## config.mk

```make
export PLATFORM = asap7
export DESIGN_NAME = pulse_seq_ctrl
export DESIGN_NICKNAME = d
export VERILOG_FILES = /design/src/rtl/pulse_seq_pkg.sv /design/src/rtl/note_fifo.sv /design/src/rtl/pulse_seq_ctrl.sv
export SDC_FILE = /design/constraint.sdc
export NUM_CORES = 1
export LEC_CHECK = 0
export ABC_AREA = 1
export BUFFER_PORTS_ARGS = -buffer_cell BUFx4_ASAP7_75t_R
export CAP_MARGIN = 0
export CORE_MARGIN = 1
export CORE_UTILIZATION = 61
export CORNER = BC
export DETAILED_ROUTE_END_ITERATION = 7
export GPL_TIMING_DRIVEN = 0
export MAX_ROUTING_LAYER = M5
export PLACE_DENSITY = 0.92
export SLEW_MARGIN = 20
export SYNTH_ARGS = -nofsm -noshare
export SYNTH_HDL_FRONTEND = slang
export SYNTH_SLANG_ARGS = --single-unit
```

## constraint.sdc

```tcl
# times in ps, capacitances in fF
create_clock -name clk_50mhz -period 250 [get_ports clk_50mhz]
set_input_delay 75 -clock clk_50mhz [delete_from_list [all_inputs] [get_ports clk_50mhz]]
set_output_delay 75 -clock clk_50mhz [all_outputs]
set_load 5 [all_outputs]
```

## src/rtl/pulse_seq_pkg.sv

```systemverilog
// Shared types and constants for the pulse channel note sequencer.
package pulse_seq_pkg;

   localparam int unsigned DUR_UNIT_DEFAULT = 64;

   // note_data layout: [27:17] timer, [16:14] duty, [13:8] volume, [7:0] duration
   localparam int unsigned NOTE_W    = 28;
   localparam int unsigned TIMER_LSB = 17;
   localparam int unsigned TIMER_W   = 11;
   localparam int unsigned DUTY_LSB  = 14;
   localparam int unsigned DUTY_W    = 3;
   localparam int unsigned VOL_LSB   = 8;
   localparam int unsigned VOL_W     = 6;
   localparam int unsigned DUR_LSB   = 0;
   localparam int unsigned DUR_W     = 8;

   localparam int unsigned CNT_W      = 14;
   localparam int unsigned CFG_ADDR_W = 3;

   localparam logic [CFG_ADDR_W-1:0] CFG_REG1 = 3'd0;
   localparam logic [CFG_ADDR_W-1:0] CFG_REG2 = 3'd1;
   localparam logic [CFG_ADDR_W-1:0] CFG_REG3 = 3'd2;
   localparam logic [CFG_ADDR_W-1:0] CFG_REG4 = 3'd3;
   localparam logic [CFG_ADDR_W-1:0] CFG_REG8 = 3'd4;
   localparam logic [CFG_ADDR_W-1:0] CFG_PAN  = 3'd5;
   localparam logic [CFG_ADDR_W-1:0] CFG_ENV  = 3'd6;
   localparam logic [CFG_ADDR_W-1:0] CFG_REG7 = 3'd7;

   typedef enum logic [2:0] {
      ST_IDLE   = 3'd0,
      ST_FETCH  = 3'd1,
      ST_LOAD   = 3'd2,
      ST_PLAY   = 3'd3,
      ST_STARVE = 3'd4
   } state_t;

   typedef struct packed {
      logic [TIMER_W-1:0] timer;
      logic [DUTY_W-1:0]  duty;
      logic [VOL_W-1:0]   volume;
      logic [DUR_W-1:0]   duration;
   } note_t;

   // Duration 0 means 256 units; 256*64 truncates to 0 in 14 bits, and the
   // wrapping down-count then expires after exactly 16384 ticks.
   function automatic logic [CNT_W-1:0] dur_count(input logic [DUR_W-1:0] dur,
                                                  input int unsigned unit);
      int unsigned eff;
      eff = (dur == '0) ? 32'd256 : 32'(dur);
      return CNT_W'(eff * unit);
   endfunction

endpackage

```

## src/rtl/note_fifo.sv

```systemverilog
// Synchronous FIFO with registered read data (non-fall-through) and flush.
module note_fifo #(
   parameter int unsigned WIDTH = 28,
   parameter int unsigned DEPTH = 8
) (
   input  logic             clk_50mhz,
   input  logic             reset_n,
   input  logic             push,
   input  logic             pop,
   input  logic             flush,
   input  logic [WIDTH-1:0] wr_data,
   output logic [WIDTH-1:0] rd_data,
   output logic             full,
   output logic             empty
);

   localparam int unsigned AW = $clog2(DEPTH);
   localparam int unsigned CW = AW + 1;

   logic [WIDTH-1:0] mem [DEPTH];
   logic [AW-1:0]    wr_ptr;
   logic [AW-1:0]    rd_ptr;
   logic [CW-1:0]    count;
   logic             wr_en;
   logic             rd_en;

   assign full  = (count == CW'(DEPTH));
   assign empty = (count == '0);
   assign wr_en = push && !full && !flush;
   assign rd_en = pop && !empty;

   // Storage array, written on accepted pushes.
   always_ff @(posedge clk_50mhz) begin
      if (wr_en) mem[wr_ptr] <= wr_data;
   end

   // Pointers, occupancy and registered read port.
   always_ff @(posedge clk_50mhz or negedge reset_n) begin
      if (!reset_n) begin
         wr_ptr  <= '0;
         rd_ptr  <= '0;
         count   <= '0;
         rd_data <= '0;
      end else begin
         if (rd_en) rd_data <= mem[rd_ptr];
         if (flush) begin
            wr_ptr <= '0;
            rd_ptr <= '0;
            count  <= '0;
         end else begin
            if (wr_en) wr_ptr <= wr_ptr + AW'(1);
            if (rd_en) rd_ptr <= rd_ptr + AW'(1);
            if (wr_en && !rd_en)      count <= count + CW'(1);
            else if (!wr_en && rd_en) count <= count - CW'(1);
         end
      end
   end

endmodule

```

## src/rtl/pulse_seq_ctrl.sv

```systemverilog
// Note sequencer feeding a pulse channel register image from a note FIFO.
module pulse_seq_ctrl
   import pulse_seq_pkg::*;
#(
   parameter int unsigned FIFO_DEPTH = 8,
   parameter int unsigned DUR_UNIT   = DUR_UNIT_DEFAULT
) (
   input  logic                  clk_50mhz,
   input  logic                  reset_n,
   input  logic                  tick_8khz,
   input  logic                  note_valid,
   output logic                  note_ready,
   input  logic [NOTE_W-1:0]     note_data,
   input  logic                  cfg_we,
   input  logic [CFG_ADDR_W-1:0] cfg_addr,
   input  logic [7:0]            cfg_wdata,
   input  logic                  start,
   input  logic                  stop,
   input  logic                  flush,
   output logic                  busy,
   output logic                  note_done,
   output logic [7:0]            reg_0,
   output logic [7:0]            reg_1,
   output logic [7:0]            reg_2,
   output logic [7:0]            reg_3,
   output logic [7:0]            reg_4,
   output logic [7:0]            reg_5,
   output logic [7:0]            reg_6,
   output logic [7:0]            reg_7,
   output logic [7:0]            reg_8
);

   state_t             state_q, state_d;
   logic               pop, load, halt, silence, expire;
   logic               fifo_full, fifo_empty;
   logic [NOTE_W-1:0]  fifo_rd;
   logic [CNT_W-1:0]   cnt_q;
   logic [7:0]         stg_1, stg_2, stg_3, stg_4, stg_8;
   logic [4:0]         stg_pan, stg_r7;
   logic               stg_env;
   logic [TIMER_W-1:0] nt_timer;
   logic [DUTY_W-1:0]  nt_duty;
   logic [VOL_W-1:0]   nt_vol;
   logic [DUR_W-1:0]   nt_dur;

   note_fifo #(.WIDTH(NOTE_W), .DEPTH(FIFO_DEPTH)) u_note_fifo (
      .clk_50mhz (clk_50mhz),
      .reset_n   (reset_n),
      .push      (note_valid),
      .pop       (pop),
      .flush     (flush),
      .wr_data   (note_data),
      .rd_data   (fifo_rd),
      .full      (fifo_full),
      .empty     (fifo_empty)
   );

   assign note_ready = ~fifo_full;
   assign note_done  = expire;

   assign nt_timer = fifo_rd[TIMER_LSB +: TIMER_W];
   assign nt_duty  = fifo_rd[DUTY_LSB +: DUTY_W];
   assign nt_vol   = fifo_rd[VOL_LSB +: VOL_W];
   assign nt_dur   = fifo_rd[DUR_LSB +: DUR_W];

   // State register; busy follows the next state so it is a flop output.
   always_ff @(posedge clk_50mhz or negedge reset_n) begin
      if (!reset_n) begin
         state_q <= ST_IDLE;
         busy    <= 1'b0;
      end else begin
         state_q <= state_d;
         busy    <= (state_d != ST_IDLE);
      end
   end

   // Next-state and per-cycle control strobes; stop outranks everything.
   always_comb begin
      state_d = state_q;
      pop     = 1'b0;
      load    = 1'b0;
      halt    = 1'b0;
      silence = 1'b0;
      expire  = 1'b0;
      if (stop && (state_q != ST_IDLE)) begin
         halt    = 1'b1;
         state_d = ST_IDLE;
      end else begin
         case (state_q)
            ST_IDLE:   if (start) state_d = ST_FETCH;
            ST_FETCH: begin
               if (!fifo_empty) begin
                  pop     = 1'b1;
                  state_d = ST_LOAD;
               end else begin
                  silence = 1'b1;
                  state_d = ST_STARVE;
               end
            end
            ST_STARVE: if (!fifo_empty) state_d = ST_FETCH;
            ST_LOAD: begin
               load    = 1'b1;
               state_d = ST_PLAY;
            end
            ST_PLAY: begin
               if (tick_8khz && (cnt_q == CNT_W'(1))) begin
                  expire  = 1'b1;
                  state_d = ST_FETCH;
               end
            end
            default:   state_d = ST_IDLE;
         endcase
      end
   end

   // Duration down-counter, loaded per note and stepped by the 8 kHz strobe.
   always_ff @(posedge clk_50mhz or negedge reset_n) begin
      if (!reset_n) begin
         cnt_q <= '0;
      end else if (load) begin
         cnt_q <= dur_count(nt_dur, DUR_UNIT);
      end else if ((state_q == ST_PLAY) && tick_8khz && !halt) begin
         cnt_q <= cnt_q - CNT_W'(1);
      end
   end

   // Staging registers written by the config port in any state.
   always_ff @(posedge clk_50mhz or negedge reset_n) begin
      if (!reset_n) begin
         stg_1   <= '0;
         stg_2   <= '0;
         stg_3   <= '0;
         stg_4   <= '0;
         stg_8   <= '0;
         stg_pan <= '0;
         stg_env <= 1'b0;
         stg_r7  <= '0;
      end else if (cfg_we) begin
         case (cfg_addr)
            CFG_REG1: stg_1   <= cfg_wdata;
            CFG_REG2: stg_2   <= cfg_wdata;
            CFG_REG3: stg_3   <= cfg_wdata;
            CFG_REG4: stg_4   <= cfg_wdata;
            CFG_REG8: stg_8   <= cfg_wdata;
            CFG_PAN:  stg_pan <= cfg_wdata[4:0];
            CFG_ENV:  stg_env <= cfg_wdata[7];
            CFG_REG7: stg_r7  <= cfg_wdata[7:3];
            default:  ;
         endcase
      end
   end

   // Register image: staging copy, note load, and volume silencing.
   always_ff @(posedge clk_50mhz or negedge reset_n) begin
      if (!reset_n) begin
         reg_0 <= '0;
         reg_1 <= '0;
         reg_2 <= '0;
         reg_3 <= '0;
         reg_4 <= '0;
         reg_5 <= '0;
         reg_6 <= '0;
         reg_7 <= '0;
         reg_8 <= '0;
      end else begin
         if ((state_q == ST_IDLE) || load) begin
            reg_0[7]   <= stg_env;
            reg_1      <= stg_1;
            reg_2      <= stg_2;
            reg_3      <= stg_3;
            reg_4      <= stg_4;
            reg_5[4:0] <= stg_pan;
            reg_7[7:3] <= stg_r7;
            reg_8      <= stg_8;
         end
         if (load) begin
            reg_0[5:0] <= nt_vol;
            // Retrigger bit flips for every sounding note, never for a rest.
            if (nt_vol != '0) reg_0[6] <= ~reg_0[6];
            reg_5[7:5] <= nt_duty;
            reg_6      <= nt_timer[7:0];
            reg_7[2:0] <= nt_timer[10:8];
         end
         if (halt || silence) reg_0[5:0] <= '0;
      end
   end

endmodule

```

==> summary.txt, run 1 <==
STA
  • Least-Margin Pin Slew: 125.2 ps
  • Worst setup margin: -28.13 ps
  • Final slew viol count: 0
  • Worst clock skew: 6.403 ps
  • Fmax: 3595 MHz
  • Final setup viols: 2
  • Final Hold Viols: 0
  • RSZ-0062 raised after global routing: true
  • Post-layout min period: roughly 280 ps
  • Worst rel slew slack: 60.88%
  • Final period util: 111.3%

Global route
  • Top Usage Layer GRT: M2
  • GRT M2 Usage: 29.15%
  • Largest net degree at the start of global routing: 73
  • GRT Util Overall: 16.21%
  • Grt ovf: 0
  • Global-route wire length before repair: 8544 um
  • M4 usage: under 10%
  • M3 Use GR: approximately a quarter
  • Vias in the first global route: 16566

Clocking
  • Clk buf depth: 3
  • Clk Latency, worst-skew pair: 78 ps
  • Number of CTS-inserted buffers: 45
  • TritonCTS clock tree: built
  • H-tree levels: 2
  • Clk sinks: 403
  • Root buf cell: BUFx4
  • Clock slew at reported path FFs: between 10 and 15 ps

Yosys
  • Yosys warns: 1
  • Cell taking the most area after synthesis: DFFASRHQNx1
  • Yosys top cell area share: 25.52%
  • Mapped Area: 265.9 um2
  • Top post-synthesis cells by count: 325 x AO21x1, 289 x NAND2x1, 289 x OA21x2
  • Seq cells post-synth: 403
  • Cell count after synthesis: 1836
  • Avg Synthesized Cell Area: 0.1448 um2
  • Post-synthesis sequential area ratio: 50.08%
  • Synth cell types: 37
  • Synth area leaders: DFFASRHQNx1 26%, DFFHQNx1 25%, OA21x2 11%
  • Asr flop ratio synth: 44.42%
  • Count leader, synth: AO21x1
  • Synth Flop Type: DFFHQNx1

Drt
  • Final ANT Viol Nets: 0
  • Drt first pass iters: 4
  • WL per Instance: ~2.3 um
  • Number of DRC markers in iteration 0: 299
  • Final wirelength: around 5400 um
  • Via Count: 17724
  • Vias per cell: 7.391
  • Drt drc: 0

Power
  • VDD IR max: 18.89 mV
  • Power Dens Cells: around 35000 mW/mm2
  • Pwr Total: 10.73 mW
  • Leak: 186.0 nW

Finish
  • Biggest regs: u_note_fifo.mem (224), u_note_fifo.rd_data (28), cnt_q (14)
  • NumNets Final: 2258
  • N_diodes: 0
  • Area occupied by multi-input gates: around 110 um2
  • Post-Layout Inst Area: 305.0 um2
  • Area grow syn2layout: 14.69%
  • Register with the most flip-flops: u_note_fifo.mem
  • FILL cells: ~1900
  • Layout cell share with drive strength beyond 1: 32.49%
  • Register Area: 133.2 um2
  • Largest register FFs: about 220

Placement
  • HPWL after detailed placement: slightly below 4000 um
  • Post-DP Area: 291.2 um2
  • Routability cong.: 0.6387
  • # port buffers: ~120

Setup path
  • Setup crit start kind: flop
  • Crit Path Max Fanout: 2
  • Reg-to-reg setup timing slack: 10 ps
  • Required @ worst endpoint: around 180 ps
  • Crit Path Class: flop to primary output
  • Reg2reg path depth: 8
  • Setup crit end: note_done
  • Worst r2r src: state_q[0]$_DFF_PN0_
  • Worst path arrival time: between 200 and 250 ps
  • Worst Setup End Kind: primary output
  • RR Endpoint: u_note_fifo.rd_data[18]$_DFFE_PN0P_
  • Crit path launch: cnt_q[6]$_DFFE_PN0P_

Status
  • Outcome: finished with violations
  • Failing checks: setup timing

Floorplan
  • Ports: 122
  • Core ar.: 433.3 um2
  • Die X: 22.88 um
  • # rows: 77
  • Chip Height: 22.88 um
  • Initial Utilization: 61.36%
  • Die area: 523.4 um2

Job
  • Max Cap Viol: 0

Hold path
  • HP Class: input pin to async pin
==> area by class of cell <==
| type | instances | area share (%) |
|---|---|---|
| Clock inverter | 5 | 0.09083 |
| Tap cell | 154 | 1.472 |
| Clock buffer | 75 | 3.628 |
| Tie cell | 179 | 2.567 |
| Multi-Input combinational cell | 1187 | 37.34 |
| Timing Repair Buffer | 150 | 5.063 |
| Inverter | 119 | 1.731 |
| Buffer | 126 | 4.441 |
| Sequential cell | 403 | 43.67 |
==> logic make-up after synthesis <==
logic type               after synthesis  synth area share [%]
AO/OA/AOI/OAI                        681                 25.15
AND/OR/NAND/NOR                      496                 17.07
flip-flops                           403                 50.08
buffers and inverters                245                 7.073
XOR/XNOR                               9                0.5538
adder cells (fa/ha/maj)                1               0.04935
other                                  1               0.01645
==> what timing repair did <==
action / in CTS / in global routing
endpoints found under the hold margin: 0 / 2
hold buffers: 0 / 1
pin swaps: 7 / 3
setup buffers: 25 / 1
resized for setup: 5 / 0
endpoints found under the setup margin: 2 / 2
==> cells in the final DEF, fill, tap and decap left out, types with 45 or more instances in the layout <==
cell type / instances
BUFx8: 45
AO21x1: 325
NOR2x1: 79
NAND2x1: 289
OA21x2: 289
AND3x1: 45
DFFASRHQNx1: 179
DFFHQNx1: 224
TIEHIx1: 179
BUFx2: 99
BUFx4: 124
INVx1: 117
==> how the worst min path moves through the flow <==
stage / start / end / slack [ps] / cells after the start
finish: reset_n / busy$_DFF_PN0_ / 14 / 2
global route: reset_n / busy$_DFF_PN0_ / 9 / 2
CTS: reset_n / cnt_q[2]$_DFFE_PN0P_ / 7 / 1
detailed placement: u_note_fifo.rd_data[5]$_DFFE_PN0P_ / u_note_fifo.rd_data[5]$_DFFE_PN0P_ / 39 / 1
global placement: u_note_fifo.rd_data[5]$_DFFE_PN0P_ / u_note_fifo.rd_data[5]$_DFFE_PN0P_ / 39 / 1
floorplan: u_note_fifo.rd_data[5]$_DFFE_PN0P_ / u_note_fifo.rd_data[5]$_DFFE_PN0P_ / 38 / 1
==> worst max-delay path: stages (launching register included) <==
cell and delay (ps):
DFFASRHQNx1 47, NAND2x1 10, OR5x1 38, NOR3x1 14, BUFx6f 16
==> power by group <==
group          internal, mW  total, mW  switching [mW]
sequential             3.64       4.16           0.513
clock                  1.10       1.95           0.850
combinational          2.40       4.62            2.22
==> routing by layer <==
metal | share of wire [%] | vias up | wire [um]
M5 | 2.3 | 0 | 124
M3 | 51 | 1247 | 2776
M4 | 12 | 139 | 666
M6 | 0 | 0 | 0
M7 | 0 | - | 0
M2 | 34 | 9676 | 1871
M1 | - | 6662 | -
==> per-stage QoR <==
| stage | util (%) | hold slack (ps) | cells | setup slack (ps) | setup TNS (ps) |
|---|---|---|---|---|---|
| after floorplan | - | 37.57 | 2014 | 25.15 | 0 |
| after global placement | 67.04 | 39.12 | 2289 | -9.957 | -9.957 |
| after detailed placement | 67.20 | 39.50 | 2291 | -8.870 | -8.870 |
| after CTS | 70.34 | 6.918 | 2396 | -31.02 | -34.56 |
| after global routing | 70.38 | 9.324 | 2398 | -37.14 | -46.78 |
| final | 70.38 | 13.68 | 2398 | -28.13 | -28.67 |
No activity file was read; power rests on OpenSTA's default activity.
==> run 2: changes to the inputs <==
==> constraint.sdc (replaced) <==
# times in ps, capacitances in fF
create_clock -name clk_50mhz -period 315 [get_ports clk_50mhz]
set_input_delay 94.5 -clock clk_50mhz [delete_from_list [all_inputs] [get_ports clk_50mhz]]
set_output_delay 94.5 -clock clk_50mhz [all_outputs]
set_load 5 [all_outputs]
==> run 2 against run 1 <==
The flow now finishes without violations. Clock skew decreased by 0.36 ps. Hold slack improved by 12 ps. Clock-buffer cell count did not move. First-iteration DRC count is 1.3% lower. Global-route usage shrank 0.10 points. Total power is 21% lower. Sequential cell count unchanged. Register-to-register slack better by 66 ps.
==> summary.txt, run 2 (synthesis results as in run 1) <==
Status
  • Outcome: finished clean

Setup path
  • Critical Path Stages: 4
  • Setup crit start kind: flop
  • Delay-heaviest family, CP: simple AND/OR/NAND/NOR gates
  • Worst Setup End Kind: primary output
  • Worst Path Buf+Inv: 2
  • Worst path cell trace: INVx1, OR5x1, NOR3x1, BUFx4f
  • Reg2reg path depth: 8
  • Critical path's largest stage delay: 49 ps
  • Crit Path Class: flop to primary output
  • Worst r2r src: u_note_fifo.count[2]$_DFFE_PN0P_
  • Crit Path Max Fanout: 3
  • RR Endpoint: u_note_fifo.rd_data[4]$_DFFE_PN0P_
  • Reg-to-reg setup timing slack: 76 ps
  • Required @ worst endpoint: about 220 ps
  • CP max stage cell: DFFASRHQNx1
  • Worst path arrival time: roughly 210 ps

Finish
  • N_diodes: 0
  • Register with the most flip-flops: u_note_fifo.mem
  • Most frequent cells in the layout: 325 x AO21x1, 289 x NAND2x1, 289 x OA21x2
  • NumNets Final: around 2200
  • FILL cells: 1925
  • Area grow syn2layout: 14.28%
  • Biggest regs: u_note_fifo.mem (224), u_note_fifo.rd_data (28), cnt_q (14)
  • Most common cell after layout, fill and taps aside: AO21x1
  • Largest register FFs: around 220
  • Layout cell share with drive strength beyond 1: ~32%
  • Final Core Density: a little over two thirds

Global route
  • Largest net degree at the start of global routing: 73
  • GRT Util Overall: 16.11%
  • Global-route wire length before repair: 8490 um
  • Grt ovf: 0
  • Vias in the first global route: roughly 16000

Placement
  • Routability cong.: 0.6387
  • Worst slack, placed: roughly 17 ps
  • HPWL after detailed placement: a little under 4000 um
  • # port buffers: 121

Floorplan
  • Die X: 22.88 um
  • Core ar.: roughly 430 um2
  • Initial Utilization: 61.36%
  • Die area: 523.4 um2
  • # rows: between 70 and 80
  • Ports: 122
  • Chip Height: 22.88 um

Clocking
  • H-tree levels: 2
  • Clk buf depth: 3
  • Root buf cell: BUFx4
  • Hold-fix buffers at CTS: 0
  • Clk sinks: 403
  • Clk Latency, worst-skew pair: 78 ps
  • Number of CTS-inserted buffers: 45
  • TritonCTS clock tree: built
  • Clock slew at reported path FFs: roughly 12 ps

Drt
  • Number of DRC markers in iteration 0: 295
  • WL per Instance: ~2.3 um
  • M3 routed WL: 2758 um
  • Via Count: between 15000 and 20000
  • Wire length on M2: 1876 um
  • Final ANT Viol Nets: 0
  • Final wirelength: 5419 um
  • Max Used Layer: M5
  • Drt drc: 0
  • Drt first pass iters: 4
  • Vias per cell: 7.417
  • M4 Wirelength: around 660 um

Job
  • Max Cap Viol: 0

STA
  • Post-layout min period: 304.9 ps
  • Worst setup margin: between 10 and 15 ps
  • Final setup viols: 0
  • Worst rel slew slack: 67.12%
  • Worst clock skew: 6.040 ps
  • Final Hold Viols: 0
  • Least-Margin Pin Slew: about 110 ps
  • Final slew viol count: 0
  • Fmax: 3279 MHz
  • Final period util: 96.80%

Hold path
  • HP Class: input pin to async pin

Power
  • VDD IR max: around 15 mV
  • Leak: 184.8 nW
  • Power Dens Cells: ~28000 mW/mm2
## run 2: how the worst max path moves through the flow
| stage | start | to |
|---|---|---|
| floorplan | tick_8khz | note_done |
| global placement | tick_8khz | note_done |
| detailed placement | stop | note_done |
| CTS | cnt_q[11]$_DFFE_PN0P_ | note_done |
| global route | cnt_q[11]$_DFFE_PN0P_ | note_done |
| finish | cnt_q[11]$_DFFE_PN0P_ | note_done |
## run 2: area by class of cell
| cell class | count | area, um2 | share of cell area (%) |
|---|---|---|---|
| Tie cell | 179 | 7.829 | 2.577 |
| Buffer | 126 | 13.54 | 4.457 |
| Tap cell | 154 | 4.491 | 1.478 |
| Clock inverter | 5 | 0.2770 | 0.09116 |
| Clock buffer | 75 | 11.07 | 3.642 |
| Inverter | 119 | 5.278 | 1.737 |
| Timing Repair Buffer | 138 | 14.33 | 4.716 |
| Sequential cell | 403 | 133.2 | 43.83 |
| Multi-Input combinational cell | 1187 | 113.9 | 37.48 |
## run 2: layer usage
layer	up-vias	global-route usage [%]
M1	6638	-
M2	9710	29.00
M3	1215	26.33
M4	133	2.574
M5	0	2.344
M6	0	-
M7	-	-
## run 2: power by group
part           total [mW]  switching (mW)  internal, mW
Combinational        3.62            1.74          1.88
Sequential           3.31           0.418          2.89
Clock                1.55           0.674         0.875
## run 2: repair_timing
action / CTS / global route
gates cloned: 0 / 0
resized for setup: 1 / 1
setup buffers: 12 / 3
endpoints found under the setup margin: 1 / 1
pin swaps: 1 / 3
endpoints found under the hold margin: 0 / 0
## run 2: through the flow
step	hold WS (ps)	cell area (um2)	power [mW]	setup TNS [ps]	std cells
final	25.64	303.9	8.475	0	2386
after global routing	17.91	303.9	8.701	-0.3194	2386
after CTS	26.42	303.6	8.456	0	2383
after detailed placement	39.50	291.2	6.903	0	2291
after global placement	39.12	290.5	6.842	0	2289
after floorplan	37.57	273.7	6.225	0	2014
==> run 3: changes to the inputs <==
--- a/config.mk
+++ b/config.mk
@@ -6,15 +6,15 @@
 export NUM_CORES = 1
 export LEC_CHECK = 0
 export ABC_AREA = 1
-export BUFFER_PORTS_ARGS = -buffer_cell BUFx4_ASAP7_75t_R
 export CAP_MARGIN = 0
 export CORE_MARGIN = 1
-export CORE_UTILIZATION = 61
+export CORE_UTILIZATION = 55
 export CORNER = BC
 export DETAILED_ROUTE_END_ITERATION = 7
+export DONT_BUFFER_PORTS = 1
 export GPL_TIMING_DRIVEN = 0
 export MAX_ROUTING_LAYER = M5
-export PLACE_DENSITY = 0.92
+export PLACE_DENSITY = 0.83
 export SLEW_MARGIN = 20
 export SYNTH_ARGS = -nofsm -noshare
 export SYNTH_HDL_FRONTEND = slang
==> run 3 against run 2 <==
Total power shrank 7.2%. Sequential share of layout area grew 2.5 points. Clock-buffer cell count shrank 43. Non-clock buffer count shrank 131. Final cell count shrank 6.9%. Wire length shrank 2.7%. Register-to-register slack lost 5 ps. Critical path depth shrank 1. Combinational power shrank 11%. Via count shrank 4.9%. Worst setup slack lost 0.74 ps. First-iteration DRC count grew 21%. Critical endpoint unchanged.
==> summary.txt, run 3 (synthesis results as in run 1) <==
Status
  • Outcome: finished clean

Drt
  • Number of DRC markers in iteration 0: ~360
  • Final ANT Viol Nets: 0
  • Final wirelength: 5274 um
  • M4 Wirelength: 589 um
  • Drt first pass iters: 4
  • Drt drc: 0
  • Via Count: 16829
  • M3 routed WL: ~2600 um
  • Vias per cell: about 7.6
  • Wire length on M2: 1931 um
  • WL per Instance: about 2.4 um

Finish
  • Largest register FFs: 224
  • Biggest regs: u_note_fifo.mem (224), u_note_fifo.rd_data (28), cnt_q (14)
  • Post-Layout Inst Area: 287.7 um2
  • FILL cells: about 2300
  • Area occupied by multi-input gates: roughly 110 um2
  • Register Area: 133.2 um2
  • Final Core Density: 60.00%
  • Most common cell after layout, fill and taps aside: AO21x1
  • Fin cells: 2221
  • Register with the most flip-flops: u_note_fifo.mem
  • N_diodes: 0
  • Most frequent cells in the layout: 325 x AO21x1, 289 x NAND2x1, 289 x OA21x2
  • NumNets Final: between 2000 and 2500
  • Layout cell share with drive strength beyond 1: 26.52%
  • Area grow syn2layout: 8.197%

Clocking
  • CTS resizes: 0
  • Clock slew at reported path FFs: 14 ps
  • Clk buf depth: 3
  • Clk Latency, worst-skew pair: around 70 ps
  • Clk sinks: 403
  • H-tree levels: 1
  • Hold-fix buffers at CTS: 0
  • TritonCTS clock tree: built
  • Number of CTS-inserted buffers: 21
  • Root buf cell: BUFx8

STA
  • Post-layout min period: 305.7 ps
  • Final Hold Viols: 0
  • Final period util: about 97%
  • RSZ-0062 raised after global routing: false
  • Worst rel slew slack: between 30 and 40%
  • Worst clock skew: 7.537 ps
  • Final slew viol count: 0
  • Fmax: 3271 MHz
  • Least-Margin Pin Slew: 215.2 ps
  • Setup TNS: 0 ps
  • Final setup viols: 0

Global route
  • M4 usage: 2.174%
  • Largest net degree at the start of global routing: 180
  • Vias in the first global route: 15308
  • GRT Util Overall: between 10% and 20%
  • Global-route wire length before repair: 8151 um
  • GRT M2 Usage: 25.92%
  • M3 Use GR: a little under a quarter
  • Grt ovf: 0
  • Top Usage Layer GRT: M2

Setup path
  • Worst r2r src: u_note_fifo.count[2]$_DFFE_PN0P_
  • CP max stage cell: DFFASRHQNx1
  • Reg-to-reg setup timing slack: around 70 ps
  • Required @ worst endpoint: 221 ps
  • Crit Path Max Fanout: 4
  • Setup crit start kind: flop
  • Crit Path Class: flop to primary output
  • Worst path cell trace: NAND2x1, OR5x1, NOR3x1
  • Worst Path Buf+Inv: 0
  • RR Endpoint: u_note_fifo.rd_data[4]$_DFFE_PN0P_
  • Reg2reg path depth: 8
  • Worst Setup End Kind: primary output
  • Delay-heaviest family, CP: simple AND/OR/NAND/NOR gates
  • Worst path arrival time: between 200 and 250 ps
  • Critical path's largest stage delay: 50 ps

Power
  • Flop pwr share: 42.1%
  • VDD IR max: about 18 mV
  • Comb pwr share: 40.8%
  • Power Dens Cells: about 27000 mW/mm2
  • Clock network power share: 17.1%
  • Internal: ~5.1 mW
  • Sw Ratio: 34.74%
  • Switch Pwr: 2.732 mW
  • Pwr Total: approximately 7.9 mW
  • Leak: between 150 and 200 nW

Placement
  • # port buffers: 0
  • Routability cong.: 0.6222
  • DP Cell Count: 2176
  • Post-DP Area: 278.4 um2
  • HPWL after detailed placement: approximately 3900 um

Floorplan
  • Die area: 575.4 um2
  • Ports: between 100 and 150
  • Die X: 23.99 um
  • Initial Utilization: 55.46%
  • Core ar.: 479.5 um2
  • # rows: 81
  • Chip Height: around 24 um

Job
  • Max Cap Viol: 0

Hold path
  • HP Class: input pin to async pin
==> run 3: changes by cell type in the layout (fill, tap and decap cells not counted) <==
cell / delta
INVx2: +1
BUFx2: -11
BUFx3: -11
BUFx4f: -1
BUFx4: -124
BUFx16f: +16
INVx8: +1
INVx1: -2
CKINVDCx5p33: +1
BUFx5: -1
INVx3: -1
INVx5: +1
BUFx8: -42
==> run 3: power by group through the flow <==
stage / clock network [mW] / registers (mW) / logic (mW)
4_1_cts: 1.35 / 3.32 / 3.17
6_report: 1.34 / 3.31 / 3.21
5_1_grt: 1.40 / 3.35 / 3.34
3_3_place_gp: 0 / 3.37 / 3.12
2_1_floorplan: 0 / 3.33 / 2.90
3_5_place_dp: 0 / 3.38 / 3.16
==> run 3: cell type report <==
type / instances / area share, %
Buffer: 126 / 4.703
Clock buffer: 32 / 2.635
Clock inverter: 6 / 0.2585
Inverter: 119 / 1.834
Multi-Input combinational cell: 1187 / 39.58
Sequential cell: 403 / 46.29
Tap cell: 162 / 1.642
Tie cell: 179 / 2.721
Timing Repair Buffer: 7 / 0.3345
==> run 3: worst max path at each step <==
stage                          start   endpoint  slack (ps)  cells after the start
6_report       cnt_q[10]$_DFFE_PN0P_  note_done           9                      3
4_1_cts         cnt_q[9]$_DFFE_PN0P_  note_done           2                      3
2_1_floorplan              tick_8khz  note_done          51                      4
3_3_place_gp               tick_8khz  note_done          44                      4
3_5_place_dp               tick_8khz  note_done          45                      4
5_1_grt        cnt_q[10]$_DFFE_PN0P_  note_done        0.05                      3
==> run 3: per-stage QoR <==
step / setup slack, ps / hold slack [ps]
global route: 0.04786 / 5.017
global placement: 44.07 / 39.32
CTS: 2.130 / 20.58
floorplan: 51.15 / 37.57
detailed placement: 44.57 / 39.38
finish: 9.324 / 8.480
==> run 3: routing by layer <==
metal / vias up / share of wire [%]
M3: 969 / 50
M2: 9455 / 37
M5: 0 / 2.6
M4: 96 / 11
M1: 6309 / -
M6: 0 / 0
M7: - / 0
==> run 3: timing repair <==
item,4_1_cts,5_1_grt
pin swaps,0,1
setup buffers,1,5
setup endpoints to repair,1,1
cloned,0,0
==> run 3: worst register-to-register path, delay by kind of cell (launching register included) <==
kind | cells | stage delay [ps]
simple gates | 4 | 71
buf+inv | 2 | 60
flops | 1 | 59
compound gates | 2 | 35
